**src/rtl/plc_pkg.sv**
```systemverilog
// Shared definitions for the PLC tuple collector: state encoding and slot slicing helper.
package plc_pkg;

  typedef enum logic [1:0] {
    PLC_IDLE    = 2'b00,
    PLC_COLLECT = 2'b01,
    PLC_HOLD    = 2'b10
  } plc_state_e;

  // MS bit index of slot `slot` in a packed vector of `len` entries of `w` bits,
  // slot 0 occupying the most significant slice.
  function automatic int slot_msb(input int slot, input int w, input int len);
    return (len - slot) * w - 1;
  endfunction

endpackage

```
**src/rtl/plc_tuple_shadow.sv**
```systemverilog
// Slot-indexed shadow buffer for the (addr, way) entries of the tuple being collected.
// nxt_addr/nxt_way expose the contents as they will be after this cycle's write,
// so the final entry can be committed to the output in the same cycle it arrives.
module plc_tuple_shadow
  import plc_pkg::*;
#(
  parameter int ADDR_WIDTH = 8,
  parameter int WAY_WIDTH  = 4,
  parameter int TUPLE_LEN  = 2,
  parameter int IDX_W      = 2
) (
  input  logic                            clk,
  input  logic                            rst_n,
  input  logic                            clr,
  input  logic                            we,
  input  logic [IDX_W-1:0]                idx,
  input  logic [ADDR_WIDTH-1:0]           addr,
  input  logic [WAY_WIDTH-1:0]            way,
  output logic [TUPLE_LEN*ADDR_WIDTH-1:0] nxt_addr,
  output logic [TUPLE_LEN*WAY_WIDTH-1:0]  nxt_way
);

  logic [TUPLE_LEN*ADDR_WIDTH-1:0] shd_addr_q, shd_addr_d;
  logic [TUPLE_LEN*WAY_WIDTH-1:0]  shd_way_q,  shd_way_d;

  // Next shadow contents: clear, or overwrite the addressed slot.
  always_comb begin
    shd_addr_d = shd_addr_q;
    shd_way_d  = shd_way_q;
    if (clr) begin
      shd_addr_d = '0;
      shd_way_d  = '0;
    end else if (we) begin
      for (int i = 0; i < TUPLE_LEN; i++) begin
        if (idx == IDX_W'(i)) begin
          shd_addr_d[slot_msb(i, ADDR_WIDTH, TUPLE_LEN) -: ADDR_WIDTH] = addr;
          shd_way_d[slot_msb(i, WAY_WIDTH, TUPLE_LEN) -: WAY_WIDTH]    = way;
        end
      end
    end
  end

  // Shadow storage register.
  always_ff @(posedge clk) begin
    if (!rst_n) begin
      shd_addr_q <= '0;
      shd_way_q  <= '0;
    end else begin
      shd_addr_q <= shd_addr_d;
      shd_way_q  <= shd_way_d;
    end
  end

  assign nxt_addr = shd_addr_d;
  assign nxt_way  = shd_way_d;

endmodule

```
**src/rtl/plc_tuple_collector.sv**
```systemverilog
// PLC tuple collector: after an indicator pulse, gathers TUPLE_LEN (addr, way)
// writes and presents them as one tuple on a valid/ready handshake. Supports
// abort, optional idle timeout and a single pending indicator during HOLD.
module plc_tuple_collector
  import plc_pkg::*;
#(
  parameter int ADDR_WIDTH = 8,
  parameter int WAY_WIDTH  = 4,
  parameter int TUPLE_LEN  = 2,
  parameter int TIMEOUT    = 0,
  parameter int CNT_W      = $clog2(TUPLE_LEN + 1),
  parameter int TO_W       = 16
) (
  input  logic                            clk,
  input  logic                            rst_n,
  input  logic                            indicator,
  input  logic                            write_en,
  input  logic [ADDR_WIDTH-1:0]           addr,
  input  logic [WAY_WIDTH-1:0]            way,
  input  logic                            abort,
  input  logic                            out_ready,
  output logic [TUPLE_LEN*ADDR_WIDTH-1:0] tuple_addr,
  output logic [TUPLE_LEN*WAY_WIDTH-1:0]  tuple_way,
  output logic                            tuple_valid,
  output logic [CNT_W-1:0]                fill_count,
  output logic                            busy,
  output logic                            timeout_err
);

  localparam logic [CNT_W-1:0] LAST_SLOT = CNT_W'(TUPLE_LEN - 1);
  localparam logic [TO_W-1:0]  TO_LAST   = TO_W'((TIMEOUT > 0) ? TIMEOUT - 1 : 0);

  plc_state_e                      state_q, state_d;
  logic [CNT_W-1:0]                fill_q, fill_d;
  logic [TO_W-1:0]                 to_q, to_d;
  logic                            pend_q, pend_d;
  logic                            terr_q, terr_d;
  logic [TUPLE_LEN*ADDR_WIDTH-1:0] taddr_q, taddr_d;
  logic [TUPLE_LEN*WAY_WIDTH-1:0]  tway_q, tway_d;

  logic                            shd_clr;
  logic                            shd_we;
  logic [TUPLE_LEN*ADDR_WIDTH-1:0] shd_nxt_addr;
  logic [TUPLE_LEN*WAY_WIDTH-1:0]  shd_nxt_way;

  logic final_wr;
  logic to_expire;

  // abort outranks write_en; a write on the expiry cycle outranks the timeout.
  assign shd_we    = (state_q == PLC_COLLECT) && write_en && !abort;
  assign final_wr  = shd_we && (fill_q == LAST_SLOT);
  assign to_expire = (TIMEOUT > 0) && (state_q == PLC_COLLECT) && !abort &&
                     !write_en && (to_q == TO_LAST);

  plc_tuple_shadow #(
    .ADDR_WIDTH (ADDR_WIDTH),
    .WAY_WIDTH  (WAY_WIDTH),
    .TUPLE_LEN  (TUPLE_LEN),
    .IDX_W      (CNT_W)
  ) u_shadow (
    .clk      (clk),
    .rst_n    (rst_n),
    .clr      (shd_clr),
    .we       (shd_we),
    .idx      (fill_q),
    .addr     (addr),
    .way      (way),
    .nxt_addr (shd_nxt_addr),
    .nxt_way  (shd_nxt_way)
  );

  // State and datapath registers.
  always_ff @(posedge clk) begin
    if (!rst_n) begin
      state_q <= PLC_IDLE;
      fill_q  <= '0;
      to_q    <= '0;
      pend_q  <= 1'b0;
      terr_q  <= 1'b0;
      taddr_q <= '0;
      tway_q  <= '0;
    end else begin
      state_q <= state_d;
      fill_q  <= fill_d;
      to_q    <= to_d;
      pend_q  <= pend_d;
      terr_q  <= terr_d;
      taddr_q <= taddr_d;
      tway_q  <= tway_d;
    end
  end

  // Next-state logic.
  always_comb begin
    state_d = state_q;
    case (state_q)
      PLC_IDLE: begin
        if (indicator) state_d = PLC_COLLECT;
      end
      PLC_COLLECT: begin
        if (abort)          state_d = PLC_IDLE;
        else if (final_wr)  state_d = PLC_HOLD;
        else if (to_expire) state_d = PLC_IDLE;
      end
      PLC_HOLD: begin
        if (out_ready) state_d = (pend_q || indicator) ? PLC_COLLECT : PLC_IDLE;
      end
      default: state_d = PLC_IDLE;
    endcase
  end

  // Counters, pending flag, tuple capture and shadow control.
  always_comb begin
    fill_d  = fill_q;
    to_d    = to_q;
    pend_d  = pend_q;
    terr_d  = 1'b0;
    taddr_d = taddr_q;
    tway_d  = tway_q;
    shd_clr = 1'b0;
    case (state_q)
      PLC_IDLE: begin
        if (indicator) begin
          fill_d  = '0;
          to_d    = '0;
          shd_clr = 1'b1;
        end
      end
      PLC_COLLECT: begin
        if (abort) begin
          fill_d = '0;
          to_d   = '0;
        end else if (write_en) begin
          to_d = '0;
          if (final_wr) begin
            fill_d  = '0;
            taddr_d = shd_nxt_addr;
            tway_d  = shd_nxt_way;
          end else begin
            fill_d = fill_q + CNT_W'(1);
          end
        end else if (to_expire) begin
          fill_d = '0;
          to_d   = '0;
          terr_d = 1'b1;
        end else if (TIMEOUT > 0) begin
          to_d = to_q + TO_W'(1);
        end
      end
      PLC_HOLD: begin
        if (out_ready) begin
          pend_d = 1'b0;
          if (pend_q || indicator) begin
            fill_d  = '0;
            to_d    = '0;
            shd_clr = 1'b1;
          end
        end else if (indicator) begin
          pend_d = 1'b1;
        end
      end
      default: begin
        fill_d = '0;
        to_d   = '0;
        pend_d = 1'b0;
      end
    endcase
  end

  assign tuple_addr  = taddr_q;
  assign tuple_way   = tway_q;
  assign tuple_valid = (state_q == PLC_HOLD);
  assign fill_count  = fill_q;
  assign busy        = (state_q != PLC_IDLE);
  assign timeout_err = terr_q;

endmodule

```
**config.mk**
```make
export PLATFORM = ihp-sg13g2
export DESIGN_NAME = plc_tuple_collector
export DESIGN_NICKNAME = d
export VERILOG_FILES = /design/src/rtl/plc_pkg.sv /design/src/rtl/plc_tuple_shadow.sv /design/src/rtl/plc_tuple_collector.sv
export SDC_FILE = /design/constraint.sdc
export NUM_CORES = 1
export LEC_CHECK = 0
export BUFFER_PORTS_ARGS = -buffer_cell sg13g2_buf_4
export CAP_MARGIN = 20
export CELL_PAD_IN_SITES_DETAIL_PLACEMENT = 0
export CELL_PAD_IN_SITES_GLOBAL_PLACEMENT = 1
export CORE_UTILIZATION = 25
export CTS_CLUSTER_DIAMETER = 40
export DETAILED_ROUTE_END_ITERATION = 7
export MAX_ROUTING_LAYER = Metal4
export PLACE_DENSITY_LB_ADDON = 0.15
export SYNTH_ARGS = -nofsm -noshare
export SYNTH_HDL_FRONTEND = slang
export SYNTH_SLANG_ARGS = --single-unit
```
**constraint.sdc**
```tcl
create_clock -name clk -period 1 [get_ports clk]
set_input_delay 0.1 -clock clk [delete_from_list [all_inputs] [get_ports clk]]
set_output_delay 0.1 -clock clk [all_outputs]
set_load 0.05 [all_outputs]
```
==> impl_metrics.py, run 1 <==
metrics = {
    "floorplan": {
        "initial_core_util_pct": 26.17,
        "nWellTaps": 0,
        "fp.dieW_um": 153.4,
        "die_area_um2": 23530,
        "die_h_um": 153.4,
        "io_pins": 47,
        "core_area_um2": 13390,
        "rows": 30,
    },
    "pwr": {
        "clkPwrFrac_pct": 23.6,
        "p_int_uw": 2680,
        "sw_frac_of_total_pct": 16.45,
        "power.density_nw_per_um2": 611.4,
        "pwr-share-seq_pct": 69.5,
        "p_comb_share_pct": 6.9,
        "ir_drop_uv": 21050,
        "power_switching_uw": 527.6,
        "p_leak_uw": 0.5352,
    },
    "grt": {
        "grt_max_degree": 9,
        "grt_pass1_vias": 1702,
        "grt_util_all_layers_pct": 6.295,
        "grt_pass1_wl_mm": 11.52,
        "grt_overflow_total": 0,
        "antenna_found_initial": 0,
    },
    "synth": {
        "synth-compound-area-share_pct": 9.009,
        "yosys.cell_types.count": 26,
        "synthMuxAreaShare_pct": 6.215,
        "avgSynthCellArea_um2": 17.01,
        "synthTopCellsByArea": "dfrbpq_1 57%, mux2_1 6.2%, nand2_1 6.0%, o21ai_1 4.1%, inv_1 4.0%",
        "synth_seq_cells": 41,
        "synth_cells": 206,
        "synth_top_area_share_pct": 57.33,
        "synthFlopType": "dfrbpq_1",
        "yosysWarnings": 1,
        "synth-simple-area-share_pct": 18.75,
        "synthesis.area_um2": 3504,
        "synth-seq-area-share_pct": 57.33,
        "yosys.area.top_type": "dfrbpq_1",
        "synthXorXnorAreaFrac_pct": 0,
        "synth_comb_area_leader": "simple AND/OR/NAND/NOR gates",
    },
    "detailed_routing": {
        "metal2_length_mm": 4.081,
        "num_vias": 1590,
        "ant_nets": 0,
        "drt_first_pass_iters": 4,
        "wl_metal3_mm": 3.384,
        "drt-total-wl_mm": 7.515,
        "wire_per_inst_um": 22.23,
        "drt_iter0_markers": 58,
        "metal4_length_um": 48,
        "viasPerCell": 4.704,
        "post-route-drc-count": 0,
    },
    "setup_path": {
        "cp_max_fo": 8,
        "startpoint_type": "register",
        "path_class": "reg -> reg",
        "worstPathArrival_ns": 1.14,
        "worstPathRequired_ns": 1.10,
        "end_kind": "register",
    },
    "placed_design": {
        "hpwl_mm": 5.911,
        "postPlaceCellArea_um2": 4670,
        "port_buffers": 45,
        "dp_slack_ns": -0.1269,
        "place_congestion": 0.5903,
    },
    "sta": {
        "finalCriticalPeriod_ns": 1.041,
        "clock_skew_ns": 0.004933,
        "hold_ws_ns": 0.04803,
        "drv_slew": 0,
        "setup_viol": 24,
        "min_period_over_period_pct": 104.1,
        "rsz0062_at_grt": "yes",
        "setup_ws_ns": -0.04070,
        "max_freq_mhz": 960.9,
        "slew_headroom_pct": 90.34,
        "worst_slew_pin_slew_ns": 0.2421,
        "drv_fanout": 0,
        "hold_viol": 0,
    },
    "finish": {
        "area_growth_pct": 49.77,
        "drive_above_1_share_pct": 34.91,
        "utilization_pct": 39.19,
        "antenna_cells": 0,
        "fin_area_um2": 5247,
        "fin_nets": 351,
    },
    "clock_network": {
        "clkSinkCount": 41,
        "tritoncts": "done",
        "hold_buffers": 0,
        "cts_inserted_buffers": 9,
        "htree_levels": 3,
        "path_clk_slew_ns": 0.05,
        "cts_root_buf": "buf_4",
        "cts_buffer_depth": 2,
        "clock_latency_ns": 0.22,
    },
    "status": {
        "outcome": "finished, violations left",
        "violations": "setup timing",
    },
    "flow_run": {
        "drv_cap": 0,
    },
    "min_path": {
        "hold_path_class": "in -> reg",
    },
}
kinds of logic (layout without fill, tap and decap cells):
group,count (synthesis),in the layout
other,2,42
multiplexers,12,12
AND/OR/NAND/NOR,77,77
buffers and inverters,40,132
flip-flops,41,41
AO/OA/AOI/OAI,34,34
power groups by stage:
stage / sequential [uW] / combinational (uW) / clock [uW]
finish: 2230 / 223 / 756
global placement: 2260 / 198 / 0
global route: 2230 / 245 / 872
CTS: 2230 / 212 / 793
detailed placement: 2260 / 198 / 0
floorplan: 2270 / 95.6 / 0
cell usage after synthesis (2+ instances only):
cell	n
nor2b_1	3
nand2_1	29
buf_8	2
nand2b_1	3
a22oi_1	2
nand3_1	13
a21oi_1	15
nand3b_1	3
buf_2	4
nor2_1	18
mux2_1	12
buf_1	7
o21ai_1	16
nor3_1	2
dfrbpq_1	41
inv_1	26
worst max-delay path, cell delays in order (launching register included):
cell and delay [ns]:
dfrbpq_2 0.19, nand2b_1 0.10, nor4_2 0.12, buf_2 0.13, buf_8 0.10, mux2_1 0.18
o21ai_1 0.09
final cells by class:
class	count	area, um^2
Sequential cell	41	2012
Tie cell	42	304.8
Multi-Input combinational cell	123	1337
Timing Repair Buffer	90	1283
Inverter	26	141.5
Fill cell	879	8143
Clock buffer	9	130.6
Clock inverter	7	38.10
layer usage:
| layer | up-vias | GRT usage, % | share of wire (%) |
|---|---|---|---|
| Metal1 | 916 | - | - |
| Metal2 | 664 | 11.09 | 54 |
| Metal3 | 10 | 7.441 | 45 |
| Metal4 | 0 | 0 | 0.64 |
| Metal5 | - | - | 0 |
sequential cells by signal, summed over array words and instances, names as in the netlist:
| name | flops |
|---|---|
| tuple_addr | 16 |
| tuple_way | 8 |
| u_shadow.shd_addr_q | 8 |
| u_shadow.shd_way_q | 4 |
| fill_count | 2 |
| state_q | 2 |
| pend_q | 1 |
path summary, 6_finish.rpt:
path | startpoint | end | slack [ns] | cells after the start
max | fill_count[1] | tuple_addr[15] | -0.04 | 6
min | addr[3] | tuple_addr[3] | 0.05 | 3
max reg2reg | fill_count[1] | tuple_addr[15] | -0.04 | 6
min reg2reg | tuple_addr[9] | tuple_addr[9] | 0.30 | 2
layout by cell type (no fill, tap or decap), types with 2 or more instances in the layout:
cell type	count
o21ai_1	16
tiehi	41
nor3_1	2
buf_4	55
nor2b_1	2
nand2b_1	3
buf_8	10
a21oi_2	11
nand3b_1	3
dfrbpq_1	39
nand2_1	12
inv_1	33
nor2_2	6
a21oi_1	4
a22oi_1	2
mux2_1	12
nand2_2	17
buf_16	3
nand3_1	13
nor2_1	12
buf_2	10
dfrbpq_2	2
buf_1	21
stage by stage:
step | total power [uW] | setup TNS [ns] | instances
2_1_floorplan | 2362 | -1.921 | 246
3_3_place_gp | 2458 | -2.167 | 309
3_5_place_dp | 2458 | -2.104 | 309
4_1_cts | 3234 | -0.5192 | 332
5_1_grt | 3342 | -2.860 | 338
6_report | 3208 | -0.5541 | 338
what timing repair did:
action                     4_1_cts  5_1_grt
gates resized for setup         34       19
gates cloned                     0        0
pin swaps                       20       10
setup endpoints to repair       35       41
setup buffers                    7        7
Note: power is estimated with default switching activity, not from simulation.
==> run 2: changes to the inputs <==
--- a/config.mk
+++ b/config.mk
@@ -9,11 +9,12 @@
 export CAP_MARGIN = 20
 export CELL_PAD_IN_SITES_DETAIL_PLACEMENT = 0
 export CELL_PAD_IN_SITES_GLOBAL_PLACEMENT = 1
+export CORE_MARGIN = 24
 export CORE_UTILIZATION = 25
 export CTS_CLUSTER_DIAMETER = 40
 export DETAILED_ROUTE_END_ITERATION = 7
-export MAX_ROUTING_LAYER = Metal4
 export PLACE_DENSITY_LB_ADDON = 0.15
+export RECOVER_POWER = 25
 export SYNTH_ARGS = -nofsm -noshare
 export SYNTH_HDL_FRONTEND = slang
 export SYNTH_SLANG_ARGS = --single-unit
==> run 2 against run 1 <==
- the run still ends with setup timing unresolved
- design area down 4.0%
- register-to-register slack gained 0.02 ns
- die area is 18% higher
- via count shrank 1.3%
- clock skew down 0.00090 ns
- largest power group unchanged
- clock power is 0.8% lower
- critical path type unchanged
- highest routed layer is now Metal3
- sequential power about the same
==> impl_metrics.py, run 2 (synthesized netlist as in run 1, its figures left out) <==
metrics = {
    "finish": {
        "layout_common_cells": "49 x buf_4, 41 x tiehi, 39 x dfrbpq_1, 33 x inv_1, 27 x buf_1",
        "largest_register_ffs": 16,
        "layout_commonest_cell": "buf_4",
        "utilization_pct": 37.63,
        "antenna_cells": 0,
        "fin_nets": 345,
        "drive_above_1_share_pct": 30.42,
        "area_growth_pct": 43.81,
    },
    "sta": {
        "rsz0062_at_grt": "yes",
        "hold_viol": 0,
        "setup_ws_ns": -0.01703,
        "finalCriticalPeriod_ns": 1.017,
        "drv_slew": 0,
        "clock_skew_ns": 0.004033,
        "drv_fanout": 0,
        "slew_headroom_pct": 90.71,
        "hold_ws_ns": 0.05275,
        "max_freq_mhz": 983.3,
        "worst_slew_pin_slew_ns": 0.2329,
        "min_period_over_period_pct": 101.7,
        "setup_viol": 12,
    },
    "detailed_routing": {
        "drt_iter0_markers": 62,
        "drt-total-wl_mm": 7.982,
        "ant_nets": 0,
        "drt_first_pass_iters": 4,
        "post-route-drc-count": 0,
        "num_vias": 1570,
        "viasPerCell": 4.729,
        "wire_per_inst_um": 24.04,
    },
    "clock_network": {
        "htree_levels": 3,
        "clock_latency_ns": 0.23,
        "cts_root_buf": "buf_4",
        "tritoncts": "done",
        "clkSinkCount": 41,
        "hold_buffers": 0,
        "cts_buffer_depth": 2,
        "path_clk_slew_ns": 0.05,
        "cts_inserted_buffers": 9,
    },
    "min_path": {
        "hold_start": "addr[6]",
        "holdPathStages": 3,
        "min_to": "tuple_addr[6]",
        "hold_path_class": "in -> reg",
    },
    "pwr": {
        "ir_drop_uv": 2907,
        "p_leak_uw": 0.5425,
        "clkPwrFrac_pct": 23.5,
        "p_comb_share_pct": 6.6,
        "power.density_nw_per_um2": 633.2,
        "pwr-share-seq_pct": 69.9,
        "power_switching_uw": 518.4,
        "p_int_uw": 2672,
        "sw_frac_of_total_pct": 16.25,
    },
    "placed_design": {
        "port_buffers": 45,
        "hpwl_mm": 6.206,
        "place_congestion": 0.5051,
    },
    "setup_path": {
        "cp_cell_sequence": "nand2b_1 > nor4_2 > buf_2 > buf_8 > mux2_1 > buf_1 > nor2_1",
        "r2r_end": "u_shadow.shd_addr_q[14]",
        "cpLargestDelayFamily": "simple AND/OR/NAND/NOR gates",
        "crit_path_start": "fill_count[1]",
        "r2r-start": "fill_count[1]",
        "worstRegToRegCells": 7,
        "cp_slowest_stage_delay_ns": 0.19,
        "cp_slowest_cell": "dfrbpq_2",
        "path_class": "reg -> reg",
        "worstPathRequired_ns": 1.11,
        "cp_max_fo": 7,
        "worstPathArrival_ns": 1.13,
        "critical_path_buf_inv_count": 3,
        "rrSetupSlack_ns": -0.02,
        "end_kind": "register",
        "startpoint_type": "register",
    },
    "grt": {
        "grt.metal2_usage_pct": 10.15,
        "grt_pass1_wl_mm": 12.46,
        "grt_pass1_vias": 1755,
        "grt_util_all_layers_pct": 4.102,
        "grt-busiest-layer": "Metal2",
        "antenna_found_initial": 0,
        "metal3_usage_pct": 6.638,
        "grt_overflow_total": 0,
        "grt_max_degree": 9,
        "grt_use_metal4_pct": 0,
    },
    "status": {
        "violations": "setup timing",
        "outcome": "finished, violations left",
    },
    "floorplan": {
        "io_pins": 47,
        "nWellTaps": 0,
        "core_area_um2": 13390,
        "fp.dieW_um": 166.4,
        "die_h_um": 166.4,
        "rows": 30,
        "initial_core_util_pct": 26.17,
        "die_area_um2": 27680,
    },
    "flow_run": {
        "drv_cap": 0,
    },
}
==> run 2: changes by cell type in the layout (fill, tap and decap cells not counted), moves of 2 or more <==
cell	before	now
nand2_2	17	12
buf_8	10	6
buf_4	55	49
nor2_1	12	14
buf_1	21	27
nand2_1	12	17
nor2_2	6	4
==> run 2: area by class of cell <==
cell class | instances | area (um^2)
Fill cell | 890 | 8352
Clock inverter | 7 | 38.10
Inverter | 26 | 141.5
Sequential cell | 41 | 2012
Multi-Input combinational cell | 123 | 1321
Timing Repair Buffer | 84 | 1090
Tie cell | 42 | 304.8
Clock buffer | 9 | 130.6
==> run 2: layer usage <==
layer	up-vias	wire length, um
Metal1	900	-
Metal2	670	4377
Metal3	0	3605
Metal4	0	0
Metal5	-	0
==> run 2: tightest hold or removal path: cells and delay by family <==
| family | cells | cell delay, ns |
|---|---|---|
| buf+inv | 1 | 0.06 |
| simple gates | 1 | 0.03 |
| compound gates | 1 | 0.05 |
==> run 2: through the flow <==
step	cells	setup WS, ns	total power, uW	setup TNS (ns)	area (um^2)
CTS	326	-0.04701	3218	-0.3655	4932
finish	332	-0.01703	3191	-0.08347	5039
floorplan	246	-0.1081	2362	-1.921	3803
detailed placement	304	-0.05192	2456	-0.2452	4596
global route	332	-0.1368	3324	-2.919	5039
global placement	304	-0.05221	2458	-0.2208	4596
==> run 2: repair_timing <==
action	in CTS	in global routing
setup buffers	6	6
pin swaps	17	5
hold endpoints to repair	0	0
setup endpoints to repair	21	40
resized for setup	18	20
==> run 2: how the worst max path moves through the flow <==
stage          cells past startpoint                 endpoint  slack, ns
5_1_grt                            5           tuple_addr[14]      -0.14
3_5_place_dp                       5           tuple_addr[10]      -0.05
4_1_cts                            6           tuple_addr[14]      -0.05
6_report                           7  u_shadow.shd_addr_q[14]      -0.02
2_1_floorplan                      6             tuple_way[6]      -0.11
3_3_place_gp                       5           tuple_addr[14]      -0.05
==> run 2: power by group through the flow <==
stage	clock, uW	sequential [uW]	combinational, uW
2_1_floorplan	0	2270	95.6
3_3_place_gp	0	2260	198
3_5_place_dp	0	2260	195
4_1_cts	786	2230	204
5_1_grt	861	2230	236
6_report	750	2230	211
==> run 3: changes to the inputs <==
--- a/config.mk
+++ b/config.mk
@@ -13,7 +13,7 @@
 export CORE_UTILIZATION = 25
 export CTS_CLUSTER_DIAMETER = 40
 export DETAILED_ROUTE_END_ITERATION = 7
-export PLACE_DENSITY_LB_ADDON = 0.15
+export PLACE_DENSITY_LB_ADDON = 0.1
 export RECOVER_POWER = 25
 export SYNTH_ARGS = -nofsm -noshare
 export SYNTH_HDL_FRONTEND = slang
==> run 3 against run 2 <==
- the flow still finishes with violations (setup timing)
- design area is 2.7% lower
- cell count down 3.3%
- sequential power barely moved
- clock skew grew 0.00064 ns
- combinational power shrank 6%
- largest power group unchanged
- highest routed layer unchanged
==> impl_metrics.py, run 3 (synthesized netlist as in run 1, its figures left out) <==
metrics = {
    "grt": {
        "grt_max_degree": 9,
        "grt_util_all_layers_pct": 3.735,
        "grt_overflow_total": 0,
        "grt_pass1_vias": 1690,
        "antenna_found_initial": 0,
        "grt_pass1_wl_mm": 11.33,
    },
    "pwr": {
        "p_int_uw": 2665,
        "sw_frac_of_total_pct": 15.96,
        "ir_drop_uv": 6635,
        "p_comb_share_pct": 6.2,
        "p_leak_uw": 0.5511,
        "power_switching_uw": 506.4,
        "pwr-share-seq_pct": 70.3,
        "power.density_nw_per_um2": 647.3,
        "clkPwrFrac_pct": 23.4,
    },
    "finish": {
        "layout_commonest_cell": "buf_4",
        "antenna_cells": 0,
        "area_growth_pct": 39.88,
        "layout_common_cells": "48 x buf_4, 41 x tiehi, 39 x dfrbpq_1, 33 x inv_1, 19 x buf_1",
        "largest_register_ffs": 16,
        "fin_nets": 334,
        "final_cells": 321,
        "drive_above_1_share_pct": 30.22,
    },
    "detailed_routing": {
        "num_vias": 1515,
        "wire_per_inst_um": 23.09,
        "drt_first_pass_iters": 4,
        "metal4_length_um": 0,
        "drt-total-wl_mm": 7.413,
        "post-route-drc-count": 0,
        "wl_metal3_mm": 3.343,
        "metal2_length_mm": 4.070,
        "drt_iter0_markers": 45,
        "ant_nets": 0,
        "viasPerCell": 4.720,
    },
    "placed_design": {
        "place_congestion": 0.4931,
        "placed_cells": 304,
        "port_buffers": 45,
        "hpwl_mm": 5.883,
        "dp_slack_ns": -0.005488,
    },
    "sta": {
        "max_freq_mhz": 976.2,
        "finalCriticalPeriod_ns": 1.024,
        "setup_ws_ns": -0.02437,
        "worst_slew_pin_slew_ns": 0.2303,
        "drv_fanout": 0,
        "slew_headroom_pct": 90.81,
        "setup_viol": 7,
        "min_period_over_period_pct": 102.4,
        "rsz0062_at_grt": "yes",
        "clock_skew_ns": 0.004670,
        "hold_viol": 0,
        "drv_slew": 0,
    },
    "clock_network": {
        "htree_levels": 3,
        "clock_latency_ns": 0.23,
        "cts_root_buf": "buf_4",
        "hold_buffers": 0,
        "path_clk_slew_ns": 0.04,
        "cts_buffer_depth": 2,
        "tritoncts": "done",
        "clkSinkCount": 41,
        "cts_inserted_buffers": 9,
    },
    "floorplan": {
        "rows": 30,
        "fp.dieW_um": 166.4,
        "nWellTaps": 0,
        "die_h_um": 166.4,
        "core_area_um2": 13390,
        "initial_core_util_pct": 26.17,
        "io_pins": 47,
        "die_area_um2": 27680,
    },
    "setup_path": {
        "worstPathArrival_ns": 1.13,
        "worstPathRequired_ns": 1.10,
        "startpoint_type": "register",
        "end_kind": "register",
        "cp_max_fo": 7,
        "path_class": "reg -> reg",
    },
    "status": {
        "violations": "setup timing",
        "outcome": "finished, violations left",
    },
    "min_path": {
        "hold_path_class": "in -> reg",
    },
    "flow_run": {
        "drv_cap": 0,
    },
}
[run 3: cell types whose count changed in the layout (fill, tap and decap cells not counted), moves of 2 or more]
cell,previous run,this run
buf_8,6,8
nor2_1,14,16
buf_2,9,7
buf_1,27,19
buf_16,2,0
nor2_2,4,2
[run 3: repair_timing]
action	4_1_cts	5_1_grt
setup endpoints to repair	29	40
setup buffers	0	2
gates resized for setup	2	36
pin swaps	0	19
[run 3: final timing paths]
kind	from	to	slack, ns	depth (start not counted)
setup / recovery	state_q[1]	tuple_addr[12]	-0.02	6
hold / removal	addr[5]	tuple_addr[5]	0.05	3
setup reg to reg	state_q[1]	tuple_addr[12]	-0.02	6
hold reg to reg	tuple_way[5]	tuple_way[5]	0.29	2
[run 3: per-layer routing]
metal   vias up  part of all wire, %  global-route usage, %
Metal1      876                    -                      -
Metal2      639                   55                  9.015
Metal3        0                   45                  6.217
Metal4        0                    0                      0
Metal5        -                    0                      0
[run 3: through the flow]
step / total power, uW / util, % / hold WS, ns / setup TNS (ns) / area [um^2]
final: 3172 / 36.60 / 0.05363 / -0.1011 / 4901
after floorplan: 2362 / - / 0.2032 / -1.921 / 3803
after CTS: 3203 / 35.53 / 0.02558 / -0.2071 / 4757
after global routing: 3305 / 36.60 / 0.03363 / -1.923 / 4901
after global placement: 2450 / 34.24 / 0.2760 / 0 / 4585
after detailed placement: 2449 / 34.24 / 0.2764 / -0.009830 / 4585
[run 3: area by class of cell]
type                            count  area, um^2
Timing Repair Buffer               73       956.2
Sequential cell                    41        2012
Clock inverter                      7       38.10
Clock buffer                        9       130.6
Inverter                           26       141.5
Tie cell                           42       304.8
Multi-Input combinational cell    123        1317
Fill cell                         897        8490
[run 3: critical path: stages, from the launching register on]
cell	delay (ns)
dfrbpq_1	0.18
nand2b_2	0.11
nor4_2	0.15
buf_2	0.12
buf_8	0.08
mux2_1	0.17
o21ai_1	0.08
[run 3: power by group through the flow]
stage,sequential [uW],clock [uW],combinational (uW)
after floorplan,2270,0,95.6
after global placement,2260,0,189
after detailed placement,2260,0,189
after CTS,2230,785,190
after global routing,2230,856,222
final,2230,743,198
